$ cat config.mk
export PLATFORM = ihp-sg13g2
export DESIGN_NAME = forward_buffer
export DESIGN_NICKNAME = d
export VERILOG_FILES = /design/src/rtl/common_pkg.sv /design/src/rtl/fwd_match.sv /design/src/rtl/forward_buffer.sv
export SDC_FILE = /design/constraint.sdc
export NUM_CORES = 1
export LEC_CHECK = 0
export BUFFER_PORTS_ARGS = -buffer_cell sg13g2_buf_1
export CORE_MARGIN = 20
export CORE_UTILIZATION = 35
export CTS_CLUSTER_SIZE = 5
export DETAILED_ROUTE_END_ITERATION = 8
export HOLD_SLACK_MARGIN = 0.02
export SLEW_MARGIN = 0
export SYNTH_ARGS = -nofsm -noshare
export SYNTH_HDL_FRONTEND = slang
export SYNTH_HIERARCHICAL = 1
export SYNTH_SLANG_ARGS = --single-unit
$ cat constraint.sdc
create_clock -name clk -period 1.1 [get_ports clk]
set_input_delay 0 -clock clk [delete_from_list [all_inputs] [get_ports clk]]
set_output_delay 0 -clock clk [all_outputs]
set_load 0.01 [all_outputs]
$ cat src/rtl/common_pkg.sv
// Shared pipeline types.
//   common : architectural register address and data word types.
//   pipes  : pipeline record types built on top of common.
package common;

  localparam int CREG_ADDR_W = 5;
  localparam int WORD_W      = 64;

  typedef logic [CREG_ADDR_W-1:0] creg_addr_t;
  typedef logic [WORD_W-1:0]      word_t;

endpackage : common

package pipes;

  import common::*;

  // One retained writeback: register x0 is never stored as valid.
  typedef struct packed {
    logic       valid;
    creg_addr_t dst;
    word_t      data;
  } fwd_entry_t;

endpackage : pipes

$ cat src/rtl/fwd_match.sv
// fwd_match: priority lookup of one source register against the retained
// writeback entries, with an optional same-cycle bypass input that beats
// every stored entry. Entry 0 is youngest and wins over older matches.
module fwd_match
  import common::*;
  import pipes::*;
#(
  parameter int DEPTH  = 2,
  parameter int AGE_W  = 2,
  parameter bit BYPASS = 1'b0
) (
  input  fwd_entry_t       entries [DEPTH],
  input  creg_addr_t       rsrc,
  input  logic             byp_valid,
  input  creg_addr_t       byp_dst,
  input  word_t            byp_data,
  output logic             hit,
  output word_t            data,
  output logic [AGE_W-1:0] age
);

  // Scan oldest to youngest so the youngest match is the last one written.
  always_comb begin
    // NOTE: every output gets a default first so no path leaves it unassigned,
    // which would otherwise infer a latch.
    hit  = 1'b0;
    data = '0;
    age  = '0;
    if (rsrc != '0) begin
      for (int i = DEPTH - 1; i >= 0; i--) begin
        if (entries[i].valid && (entries[i].dst == rsrc)) begin
          hit  = 1'b1;
          data = entries[i].data;
          // With bypass present, stored entries sit one step behind the write.
          age  = AGE_W'(i + int'(BYPASS));
        end
      end
      if (BYPASS && byp_valid && (byp_dst == rsrc)) begin
        hit  = 1'b1;
        data = byp_data;
        age  = '0;
      end
    end
  end

endmodule : fwd_match

$ cat src/rtl/forward_buffer.sv
// forward_buffer: shift register of the last DEPTH writebacks with NREAD
// independent combinational lookup ports.
// Optional feature: define FORWARD_BYPASS_EN to let the write being presented
// this cycle be seen by lookups before it is stored.
module forward_buffer
  import common::*;
  import pipes::*;
#(
  parameter  int DEPTH = 2,
  parameter  int NREAD = 2,
  localparam int AGE_W = $clog2(DEPTH + 1)
) (
  input  logic             clk,
  input  logic             resetn,
  input  logic             stall,
  input  logic             flush,
  input  logic             wen,
  input  creg_addr_t       wdst,
  input  word_t            wdata,
  input  creg_addr_t       rsrc  [NREAD],
  output logic [NREAD-1:0] rhit,
  output word_t            rdata [NREAD],
  output logic [AGE_W-1:0] rage  [NREAD],
  output logic [AGE_W-1:0] count
);

`ifdef FORWARD_BYPASS_EN
  localparam bit BYPASS = 1'b1;
`else
  localparam bit BYPASS = 1'b0;
`endif

  fwd_entry_t       entries [DEPTH];
  logic             byp_valid;
  logic [AGE_W-1:0] valid_cnt;

  // The incoming write is only forwardable when it will really be retained
  // (or would be, were the pipe not stalled); reset masks it entirely.
  assign byp_valid = BYPASS && resetn && wen && (wdst != '0) && !flush;

  // Entry shift register: flush clears valids, stall holds, otherwise push.
  always_ff @(posedge clk or negedge resetn) begin
    if (!resetn) begin
      // NOTE: the entry storage is reset in full (valid, dst and data), not
      // just the valid bits, so no stale value is ever observable after reset.
      for (int i = 0; i < DEPTH; i++) begin
        entries[i] <= '0;
      end
    end else if (flush) begin
      // NOTE: state is updated with non-blocking assignments so every entry
      // samples its neighbour's pre-edge value and the shift is order-free.
      for (int i = 0; i < DEPTH; i++) begin
        entries[i].valid <= 1'b0;
      end
    end else if (!stall) begin
      entries[0] <= '{valid: wen && (wdst != '0), dst: wdst, data: wdata};
      for (int i = DEPTH - 1; i > 0; i--) begin
        entries[i] <= entries[i-1];
      end
    end
  end

  // Popcount of the valid bits.
  always_comb begin
    valid_cnt = '0;
    for (int i = 0; i < DEPTH; i++) begin
      valid_cnt = valid_cnt + AGE_W'(entries[i].valid);
    end
  end

  assign count = valid_cnt;

  // One independent priority matcher per lookup port.
  for (genvar p = 0; p < NREAD; p++) begin : g_port
    fwd_match #(
      .DEPTH  (DEPTH),
      .AGE_W  (AGE_W),
      .BYPASS (BYPASS)
    ) u_match (
      .entries   (entries),
      .rsrc      (rsrc[p]),
      .byp_valid (byp_valid),
      .byp_dst   (wdst),
      .byp_data  (wdata),
      .hit       (rhit[p]),
      .data      (rdata[p]),
      .age       (rage[p])
    );
  end

endmodule : forward_buffer

# Word level (Yosys, flattened, before mapping)
# Index checks and enable logic that the tools add are counted.
op_classes:
  eq_ne: 5
  addsub: 1
  n_bitwise: 2
  n_mux: 21
  reduce_logical: 9
op_table:
  columns: ["cell", "n"]
  rows:
  - ["two-way mux 64 bit", 6]
  - ["two-way mux 140 bit", 1]
  - ["== test 5 bit", 4]
  - ["nonzero test 5 bit", 3]
  - ["two-way mux 1 bit", 12]
  - ["logical AND 1 bit", 5]
  - ["two-way mux 2 bit", 2]
  - ["adder 1 x 1 -> 2 bit", 1]
  - ["inequality test 2 x 1 -> 1 bit, second input constant", 1]
  - ["NOT 1 bit", 2]
  - ["AND reduction 2 bit", 1]
word_totals:
  wordCells: 44
  inputBits: 84
  reg_bits: 140

# Depth between registers and ports, before layout
# Gate-level depths: netlist of run 1.
logic_depth:
  ltp_word: 5
  ltp_mapped: 7
  ltp_nobuf: 4

# Hierarchy
# Netlist of run 1, hierarchy kept.
modules_own_cells:
  columns: ["module", "area_per_inst_um2", "seq_area_each_um2", "instances", "cells_each"]
  rows:
  - ["forward_buffer", 9817.7, 6858.4, 1, 305]
  - ["fwd_match", 2774.2, 0.0, 2, 259]

# Worst setup path before layout of run 1
# No wires, ideal clock.
synth_path:
  path_kind: "flip-flop to output port"
  startpoint: "register entries[64] (netlist name)"
  endpoint: "output rdata[100] (netlist bit)"
  t_arrival_ns: 0.948
  t_required_ns: 1.100
  path_buffers: 3
  path_slack_ns: 0.152
  path_stages_with_launch: 8
  cell_sequence: "dfrbpq_1 > xor2_1 > nor4_2 > nand4_1 > buf_4 > buf_16 > buf_16 > o21ai_1"
synth_lines:
  columns: ["element", "line_no", "rtl"]
  rows:
  - ["to (decl)", "forward_buffer.sv:22", "output word_t rdata [NREAD],"]

==> results of run 1 <==
layout make-up:
class,count,area (um^2)
fillers,2257,20350
repair buffers,539,7034
multi-input cells,575,6878
flip-flops and latches,140,6875
clock buffers,49,1504
clock inverters,12,65.32
tie cells,2,14.52
per-stage QoR:
step	setup slack, ps	setup TNS (ps)
after detailed placement	-202.6	-7529
after CTS	-478.8	-56950
after global routing	-581.3	-67020
after global placement	-107.4	-3179
final	-491.3	-54040
after floorplan	152.2	0
power by group through the flow:
stage | sequential, mW | clock [mW] | combinational, mW
2_1_floorplan | 8.45 | 0 | 1.46
3_3_place_gp | 8.67 | 0 | 2.46
3_5_place_dp | 8.70 | 0 | 2.51
4_1_cts | 8.67 | 6.28 | 2.74
5_1_grt | 8.77 | 6.55 | 3.03
6_report | 8.68 | 6.25 | 2.83
path summary, 6_finish.rpt:
path	startpoint	to	slack, ps	depth (start not counted)
min in group asynchronous	resetn	entries[72]	250	2
setup reg to reg	entries[139]	entries[69]	50	4
setup / recovery	entries[64]	rdata[52]	-490	8
max in group asynchronous	resetn	entries[51]	620	3
hold / removal	wdata[53]	entries[123]	180	3
hold reg to reg	entries[62]	entries[62]	330	1
per-layer routing:
| layer | vias up | part of all wire (%) | wire length [um] |
|---|---|---|---|
| Metal5 | - | 0.083 | 37 |
| Metal4 | 6 | 3.5 | 1584 |
| Metal3 | 304 | 45 | 20160 |
| Metal2 | 4133 | 51 | 23020 |
| Metal1 | 4202 | - | - |
repair_timing:
item                                    4_1_cts  5_1_grt
endpoints found under the setup margin      132      132
pin swaps                                   138       42
hold endpoints to repair                     71        0
setup buffers                                 6       11
hold buffers                                 73        0
resized for setup                           179       29
worst min-delay path, stage by stage:
cell and delay [ps]:
dlygate4sd3_1 340, buf_1 70, mux2_1 80
==> summary.md, run 1 <==
| Metric | Value |
|---|---|
| Slew HR | `84.02%` |
| Root buf cell | `buf_8` |
| Htree depth | `5` |
| Worst hold slack | `181.0 ps` |
| CP max-delay cell | `dfrbpq_2` |
| Max Freq | `0.6284 GHz` |
| Avg Inst Size Synth | `18.68 um^2` |
| CTS tree | `done` |
| Critical Path Start Type | `flip-flop` |
| Final cell count without fillers | `1317` |
| Buffer and inverter count on the worst path | `4` |
| Slew of the pin with the lowest slew margin | `400.8 ps` |
| Period minus WS final | `1591 ps` |
| Share of cells above drive strength 1 | `27.11%` |
| Number of global-route vias before repair | `8740` |
| Most common cell after layout, fill and taps aside | `o21ai_1` |
| Num rows | `54` |
| RePlAce Congestion | `0.5532` |
| Post-Synthesis Cells | `822` |
| Switching share of total power | `21.33%` |
| Pins over their fanout limit | `1` |
| Die width | `249.5 um` |
| WP data required | `1100 ps` |
| Drt total wl | `44800 um` |
| Iteration-0 DRC Markers | `614` |
| Synth Warn # | `5` |
| Register name with the most flops | `entries` |
| Initial Util | `35.95%` |
| Residual DRC count | `0` |
| WL/cell | `34.02 um` |
| CP Max Fanout | `7` |
| First-pass GRT wire length | `65880 um` |
| Crit path kind | `flip-flop to primary output` |
| Nets | `1391` |
| Placed insts | `1169` |
| Largest net degree at the start of global routing | `17` |
| Tot Pwr | `17.76 mW` |
| Number of max-cap violations | `0` |
| Syn Nets | `906` |
| Final instance area | `22370 um^2` |
| Sink Count | `140` |
| Failing checks | `fanout limit, setup timing` |
| TAP cells | `0` |
| GRT Max-Usage Layer | `Metal2` |
| Crit. End Element | `primary output` |
| Max Transition Viols Final | `0` |
| Leakage | `1509 nW` |
| P&R area growth vs syn | `45.66%` |
| HPWL after DPL | `33310 um` |
| Logic pwr share | `16.0%` |
| Path type of the worst min-delay path | `input port to flip-flop` |
| CTS clk-pin slew, worst paths | `30 ps` |
| Global routing usage on Metal3 | `14.71%` |
| Metal2 GRT Util | `23.02%` |
| Die ar. | `62240 um^2` |
| Max clock buf depth | `3` |
| Flop pwr share | `48.9%` |
| PD cells | `794.0 nW/um^2` |
| Initial antenna violation count | `0` |
| Number of detailed-routing iterations run before antenna repair | `5` |
| Pint | `13.97 mW` |
| RSZ-0062 raised after global routing | `yes` |
| Via count | `8645` |
| Final hold violations | `0` |
| Outcome | `finished with violations` |
| Antenna cells | `0` |
| Clk_skew | `6.023 ps` |
| Clock power share | `35.2%` |
| CP max stage delay | `190 ps` |
| Critical path's top delay family | `buffers and inverters` |
| Routed vias/inst | `6.564` |
| GRT overflow | `0` |
| Worst VDD drop | `20.72 mV` |
| Largest registers | `entries x140` |
| Period utilization | `144.7%` |
| Max FFs per register | `140` |
| P_sw | `3.790 mW` |
| I/O pin cnt | `220` |
| Num CTS Buffers | `49` |
| Global-route Metal4 utilization | `0.2182%` |
| Crit path DAT | `1590 ps` |
| Worst setup margin | `-491.3 ps` |
| Core area | `42720 um^2` |
| Port buffer count | `217` |
| Mapped Area | `15360 um^2` |
| Die height | `249.5 um` |
| Antenna Nets Post-Route | `0` |
| Most frequent cells in the layout | `257 x o21ai_1, 177 x buf_2, 175 x buf_1` |
| CP cell instances | `xor2_1, nor4_2, nand4_1, buf_8, buf_2, buf_8, o21ai_1, buf_2` |
| Utilization after layout | `52.37%` |
| DP Area | `18480 um^2` |
| Final setup vio count | `132` |
| Gr usage total | `9.263%` |
| Clock Latency Late Sink | `370 ps` |
Power figures use the tool's default switching activity.
==> inputs of run 2 (changes only) <==
Clock period 1.1 ns to 1.6 ns, I/O delays scaled along.
==> run 2 against run 1 <==
  * The flow still finishes with violations (fanout limit, setup timing)
  * Hold slack got worse by 28 ps
  * Highest routed layer unchanged
  * Critical endpoint is now rdata[113]
  * Non-clock buffer count fell by 19
  * Worst setup slack improved by 460 ps
  * Largest cell class is now sequential cells
  * Clock-buffer cell count did not move
  * Clock power fell by 31%
  * First-iteration DRC count fell by 24%
  * Wire length fell by 2.5%
  * Via count fell by 1.8%
  * Combinational power fell by 36%
  * Sequential power fell by 31%
  * Cell area fell by 4.4%
==> summary.md, run 2 (synthesis results as in run 1) <==
| Metric | Value |
|---|---|
| Critical Path Start Type | `flip-flop` |
| Share of cells above drive strength 1 | `23.04%` |
| Routed wl Metal4 | `1433 um` |
| Antenna cells | `0` |
| WL/cell | `33.66 um` |
| Clk_skew | `5.483 ps` |
| Metal2 WL | `22050 um` |
| Slew HR | `86.76%` |
| Max Transition Viols Final | `0` |
| Largest registers | `entries x140` |
| Pins over their fanout limit | `1` |
| Worst setup margin | `-28.67 ps` |
| Largest net degree at the start of global routing | `17` |
| Sink Count | `140` |
| Worst setup path end | `rdata[113]` |
| Iteration-0 DRC Markers | `464` |
| Final hold violations | `0` |
| Utilization after layout | `50.06%` |
| Residual DRC count | `0` |
| Antenna Nets Post-Route | `0` |
| Num CTS Buffers | `49` |
| Slew of the pin with the lowest slew margin | `332.0 ps` |
| HPWL after DPL | `32970 um` |
| Final cell count without fillers | `1298` |
| Post-place setup slack | `203.5 ps` |
| Register name with the most flops | `entries` |
| Crit path kind | `flip-flop to primary output` |
| Initial antenna violation count | `0` |
| Drt total wl | `43690 um` |
| P&R area growth vs syn | `39.22%` |
| CTS clk-pin slew, worst paths | `20 ps` |
| Via count | `8490` |
| GRT overflow | `0` |
| Leakage | `1535 nW` |
| Crit path DAT | `1630 ps` |
| Number of global-route vias before repair | `8497` |
| Max FFs per register | `140` |
| CTS tree | `done` |
| Crit. End Element | `primary output` |
| Max clock buf depth | `3` |
| Gr usage total | `8.930%` |
| Clock Latency Late Sink | `370 ps` |
| Die ar. | `62240 um^2` |
| I/O pin cnt | `220` |
| Number of detailed-routing iterations run before antenna repair | `4` |
| WP data required | `1600 ps` |
| Setup crit start | `entries[136]` |
| FF-to-FF path depth | `3` |
| Placed insts | `1138` |
| Most common cell after layout, fill and taps aside | `o21ai_1` |
| Num rows | `54` |
| Port buffer count | `217` |
| Final TNS setup | `-86.98 ps` |
| Reg2Reg Setup Slack | `640 ps` |
| Die width | `249.5 um` |
| CP Max Fanout | `6` |
| Routed vias/inst | `6.541` |
| Core area | `42720 um^2` |
| Outcome | `finished with violations` |
| Htree depth | `5` |
| TAP cells | `0` |
| Period minus WS final | `1629 ps` |
| Max Freq | `0.6140 GHz` |
| Most frequent cells in the layout | `257 x o21ai_1, 214 x buf_1, 151 x buf_2` |
| Root buf cell | `buf_8` |
| Final setup vio count | `8` |
| PD cells | `565.1 nW/um^2` |
| RSZ-0062 raised after global routing | `yes` |
| First-pass GRT wire length | `63700 um` |
| Path type of the worst min-delay path | `input port to async pin` |
| Failing checks | `fanout limit, setup timing` |
| Number of max-cap violations | `0` |
| Reg2reg end | `entries[69]` |
| Worst r2r src | `entries[139]` |
| Tot Pwr | `12.08 mW` |
| Worst VDD drop | `6.715 mV` |
| RePlAce Congestion | `0.5429` |
| Nets | `1372` |
| Period utilization | `101.8%` |
| Metal3 Wirelength | `20190 um` |
| Initial Util | `35.95%` |
| Die height | `249.5 um` |
==> run 2: final cells by class <==
type | count | area (um^2)
Multi-Input combinational cell | 575 | 6871
Clock inverter | 12 | 65.32
Sequential cell | 140 | 6875
Fill cell | 2371 | 21340
Clock buffer | 49 | 1504
Timing Repair Buffer | 520 | 6053
Tie cell | 2 | 14.52
==> run 2: per-layer routing <==
layer | GRT usage, % | share of wire, %
Metal3 | 14.87 | 46
Metal4 | 0 | 3.3
Metal2 | 21.53 | 50
Metal5 | 0 | 0.048
==> run 2: worst min path at each step <==
stage / end / slack (ps) / cells past startpoint
2_1_floorplan: entries[139] / 50 / 1
3_3_place_gp: entries[69] / 160 / 2
3_5_place_dp: entries[69] / 160 / 2
4_1_cts: entries[109] / 150 / 3
5_1_grt: entries[131] / 150 / 3
6_report: entries[83] / 150 / 2
==> run 2: through the flow <==
step / instance area, um^2 / hold slack (ps)
3_3_place_gp: 17140 / 156.0
2_1_floorplan: 15360 / 52.72
3_5_place_dp: 17140 / 155.1
5_1_grt: 21380 / 150.3
4_1_cts: 20220 / 151.8
6_report: 21380 / 152.7
==> run 2: what timing repair did <==
action | CTS | global route
setup endpoints to repair | 130 | 129
pin swaps | 24 | 110
hold endpoints to repair | 71 | 0
setup buffers | 6 | 20
cloned | 0 | 0
hold buffers | 73 | 0
resized for setup | 87 | 197
==> run 2: critical path: stages, from the launching register on <==
cell      delay (ps)
dfrbpq_2         200
xnor2_1          150
nand4_1          190
buf_4            140
buf_2            120
buf_1            140
o21ai_1          110
o21ai_1          100
buf_2            100
==> run 2: where the power goes <==
part	total [mW]	switching, mW	internal, mW
combinational	1.81	0.829	0.980
clock	4.30	1.32	2.98
sequential	5.97	0.434	5.54
==> inputs of run 3 (changes only) <==
Settings changed: CORE_UTILIZATION 35 to 30.
Clock period 1.6 ns to 2.09 ns, I/O delays scaled along.
==> run 3 against run 2 <==
  * The run ends with fanout limit unresolved
  * Worst setup slack better by 190 ps
  * First-iteration DRC count rose by 18%
  * Global-route usage fell by 1.0 points
  * Cell area is 9.1% lower
  * Flip-flop and latch count stayed put
  * Power is 26% lower
  * Critical path depth unchanged
  * Hold slack got worse by 67 ps
  * Critical path type unchanged
  * Critical endpoint is now rdata[18]
==> summary.md, run 3 (synthesis results as in run 1) <==
| Metric | Value |
|---|---|
| Die width | `266.3 um` |
| CP max-delay cell | `and4_2` |
| Critical Path Start Type | `flip-flop` |
| Slew HR | `87.19%` |
| WL/cell | `34.83 um` |
| PD cells | `462.1 nW/um^2` |
| Area of the multi-input gates | `6869 um^2` |
| TAP cells | `0` |
| Number of global-route vias before repair | `8325` |
| Max FFs per register | `140` |
| Die ar. | `70900 um^2` |
| CP cell instances | `xnor2_1, and4_2, buf_8, buf_1, buf_1, nand4_1, o21ai_1, buf_1` |
| Initial antenna violation count | `0` |
| FILL cells | `3117` |
| Flop pwr share | `50.7%` |
| Reg2Reg Setup Slack | `1140 ps` |
| Slew of the pin with the lowest slew margin | `321.2 ps` |
| Worst path most repeated cell | `buf_1` |
| Failing checks | `fanout limit` |
| Most frequent cells in the layout | `380 x buf_1, 257 x o21ai_1, 140 x dfrbpq_1` |
| I/O pin cnt | `220` |
| CP max stage delay | `320 ps` |
| Crit path kind | `flip-flop to primary output` |
| Via count | `8498` |
| Port buffer count | `217` |
| Register Area | `6858 um^2` |
| RSZ-0062 raised after global routing | `no` |
| Core area | `50420 um^2` |
| Pint | `7.069 mW` |
| Utilization after layout | `38.55%` |
| Final cell count without fillers | `1246` |
| Root buf cell | `buf_8` |
| Max Freq | `0.5184 GHz` |
| Clock power share | `36.5%` |
| Antenna Nets Post-Route | `0` |
| Crit. End Element | `primary output` |
| Path type of the worst min-delay path | `input port to async pin` |
| P_sw | `1.909 mW` |
| Number of detailed-routing iterations run before antenna repair | `4` |
| Nets | `1320` |
| Logic pwr share | `12.9%` |
| Residual DRC count | `0` |
| Tot Pwr | `8.981 mW` |
| Buffer and inverter count on the worst path | `4` |
| Number of max-cap violations | `0` |
| Most common cell after layout, fill and taps aside | `buf_1` |
| Register name with the most flops | `entries` |
| Initial Util | `30.46%` |
| Switching share of total power | `21.26%` |
| Period minus WS final | `1929 ps` |
| Largest registers | `entries x140` |
| WP data required | `2090 ps` |
| Worst setup margin | `160.9 ps` |
| Die height | `266.3 um` |
| Routed vias/inst | `6.820` |
| Clock Latency Late Sink | `370 ps` |
| Max Transition Viols Final | `0` |
| RePlAce Congestion | `0.5533` |
| Final setup vio count | `0` |
| Final TNS setup | `0 ps` |
| Worst VDD drop | `8.179 mV` |
| Final hold violations | `0` |
| Iteration-0 DRC Markers | `549` |
| Clk_skew | `3.127 ps` |
| Num rows | `59` |
| P&R area growth vs syn | `26.54%` |
| Antenna cells | `0` |
| Largest net degree at the start of global routing | `17` |
| Num CTS Buffers | `49` |
| Leakage | `2077 nW` |
| CTS clk-pin slew, worst paths | `30 ps` |
| Pins over their fanout limit | `1` |
| CP Max Fanout | `8` |
| GRT overflow | `0` |
| Post-place setup slack | `514.4 ps` |
| Max clock buf depth | `3` |
| Crit path DAT | `1930 ps` |
| First-pass GRT wire length | `63580 um` |
| Outcome | `finished with violations` |
| Critical path's top delay family | `buffers and inverters` |
| # Post-CTS Setup Buffers | `0` |
| Share of cells above drive strength 1 | `5.778%` |
| Drt total wl | `43400 um` |
| Period utilization | `92.30%` |
| Sink Count | `140` |
| Htree depth | `5` |
| Placed insts | `1113` |
| CTS tree | `done` |
| HPWL after DPL | `33430 um` |
| Gr usage total | `7.906%` |
[run 3: cell type report]
class,count,area share (%)
clock inverters,12,0.3361
clock buffers,49,7.739
repair buffers,468,21.22
flip-flops and latches,140,35.29
multi-input cells,575,35.34
tie cells,2,0.07468
[run 3: per-stage QoR]
stage	hold slack (ps)	instance area, um^2
6_report	86.16	19440
5_1_grt	121.9	19440
4_1_cts	96.04	19430
3_5_place_dp	165.5	16680
3_3_place_gp	158.5	16680
2_1_floorplan	52.72	15360
[run 3: worst paths after layout]
check                              from           end  depth (start not counted)
min in group clk                  flush   entries[69]                          3
setup reg to reg           entries[139]  entries[139]                          3
setup / recovery           entries[138]     rdata[18]                          8
max in group asynchronous        resetn   entries[68]                          4
hold reg to reg             entries[55]   entries[55]                          1
hold / removal                   resetn  entries[109]                          2
[run 3: layer usage]
layer	GRT usage [%]	wire, um	vias up
Metal5	0	10	-
Metal4	0.3247	2278	2
Metal3	12.45	19490	405
Metal2	19.59	21620	4038
Metal1	-	-	4053
[run 3: repair_timing]
action / in CTS / in global routing
hold endpoints to repair: 71 / 0
resized for setup: 0 / 4
hold buffers: 72 / 0
endpoints found under the setup margin: 0 / 16
[run 3: power by group through the flow]
stage	Sequential [mW]	Clock (mW)	Combinational, mW
after CTS	4.55	3.30	1.14
after detailed placement	4.57	0	1.05
final	4.55	3.27	1.16
after floorplan	4.45	0	0.767
after global routing	4.60	3.44	1.26
after global placement	4.56	0	1.04
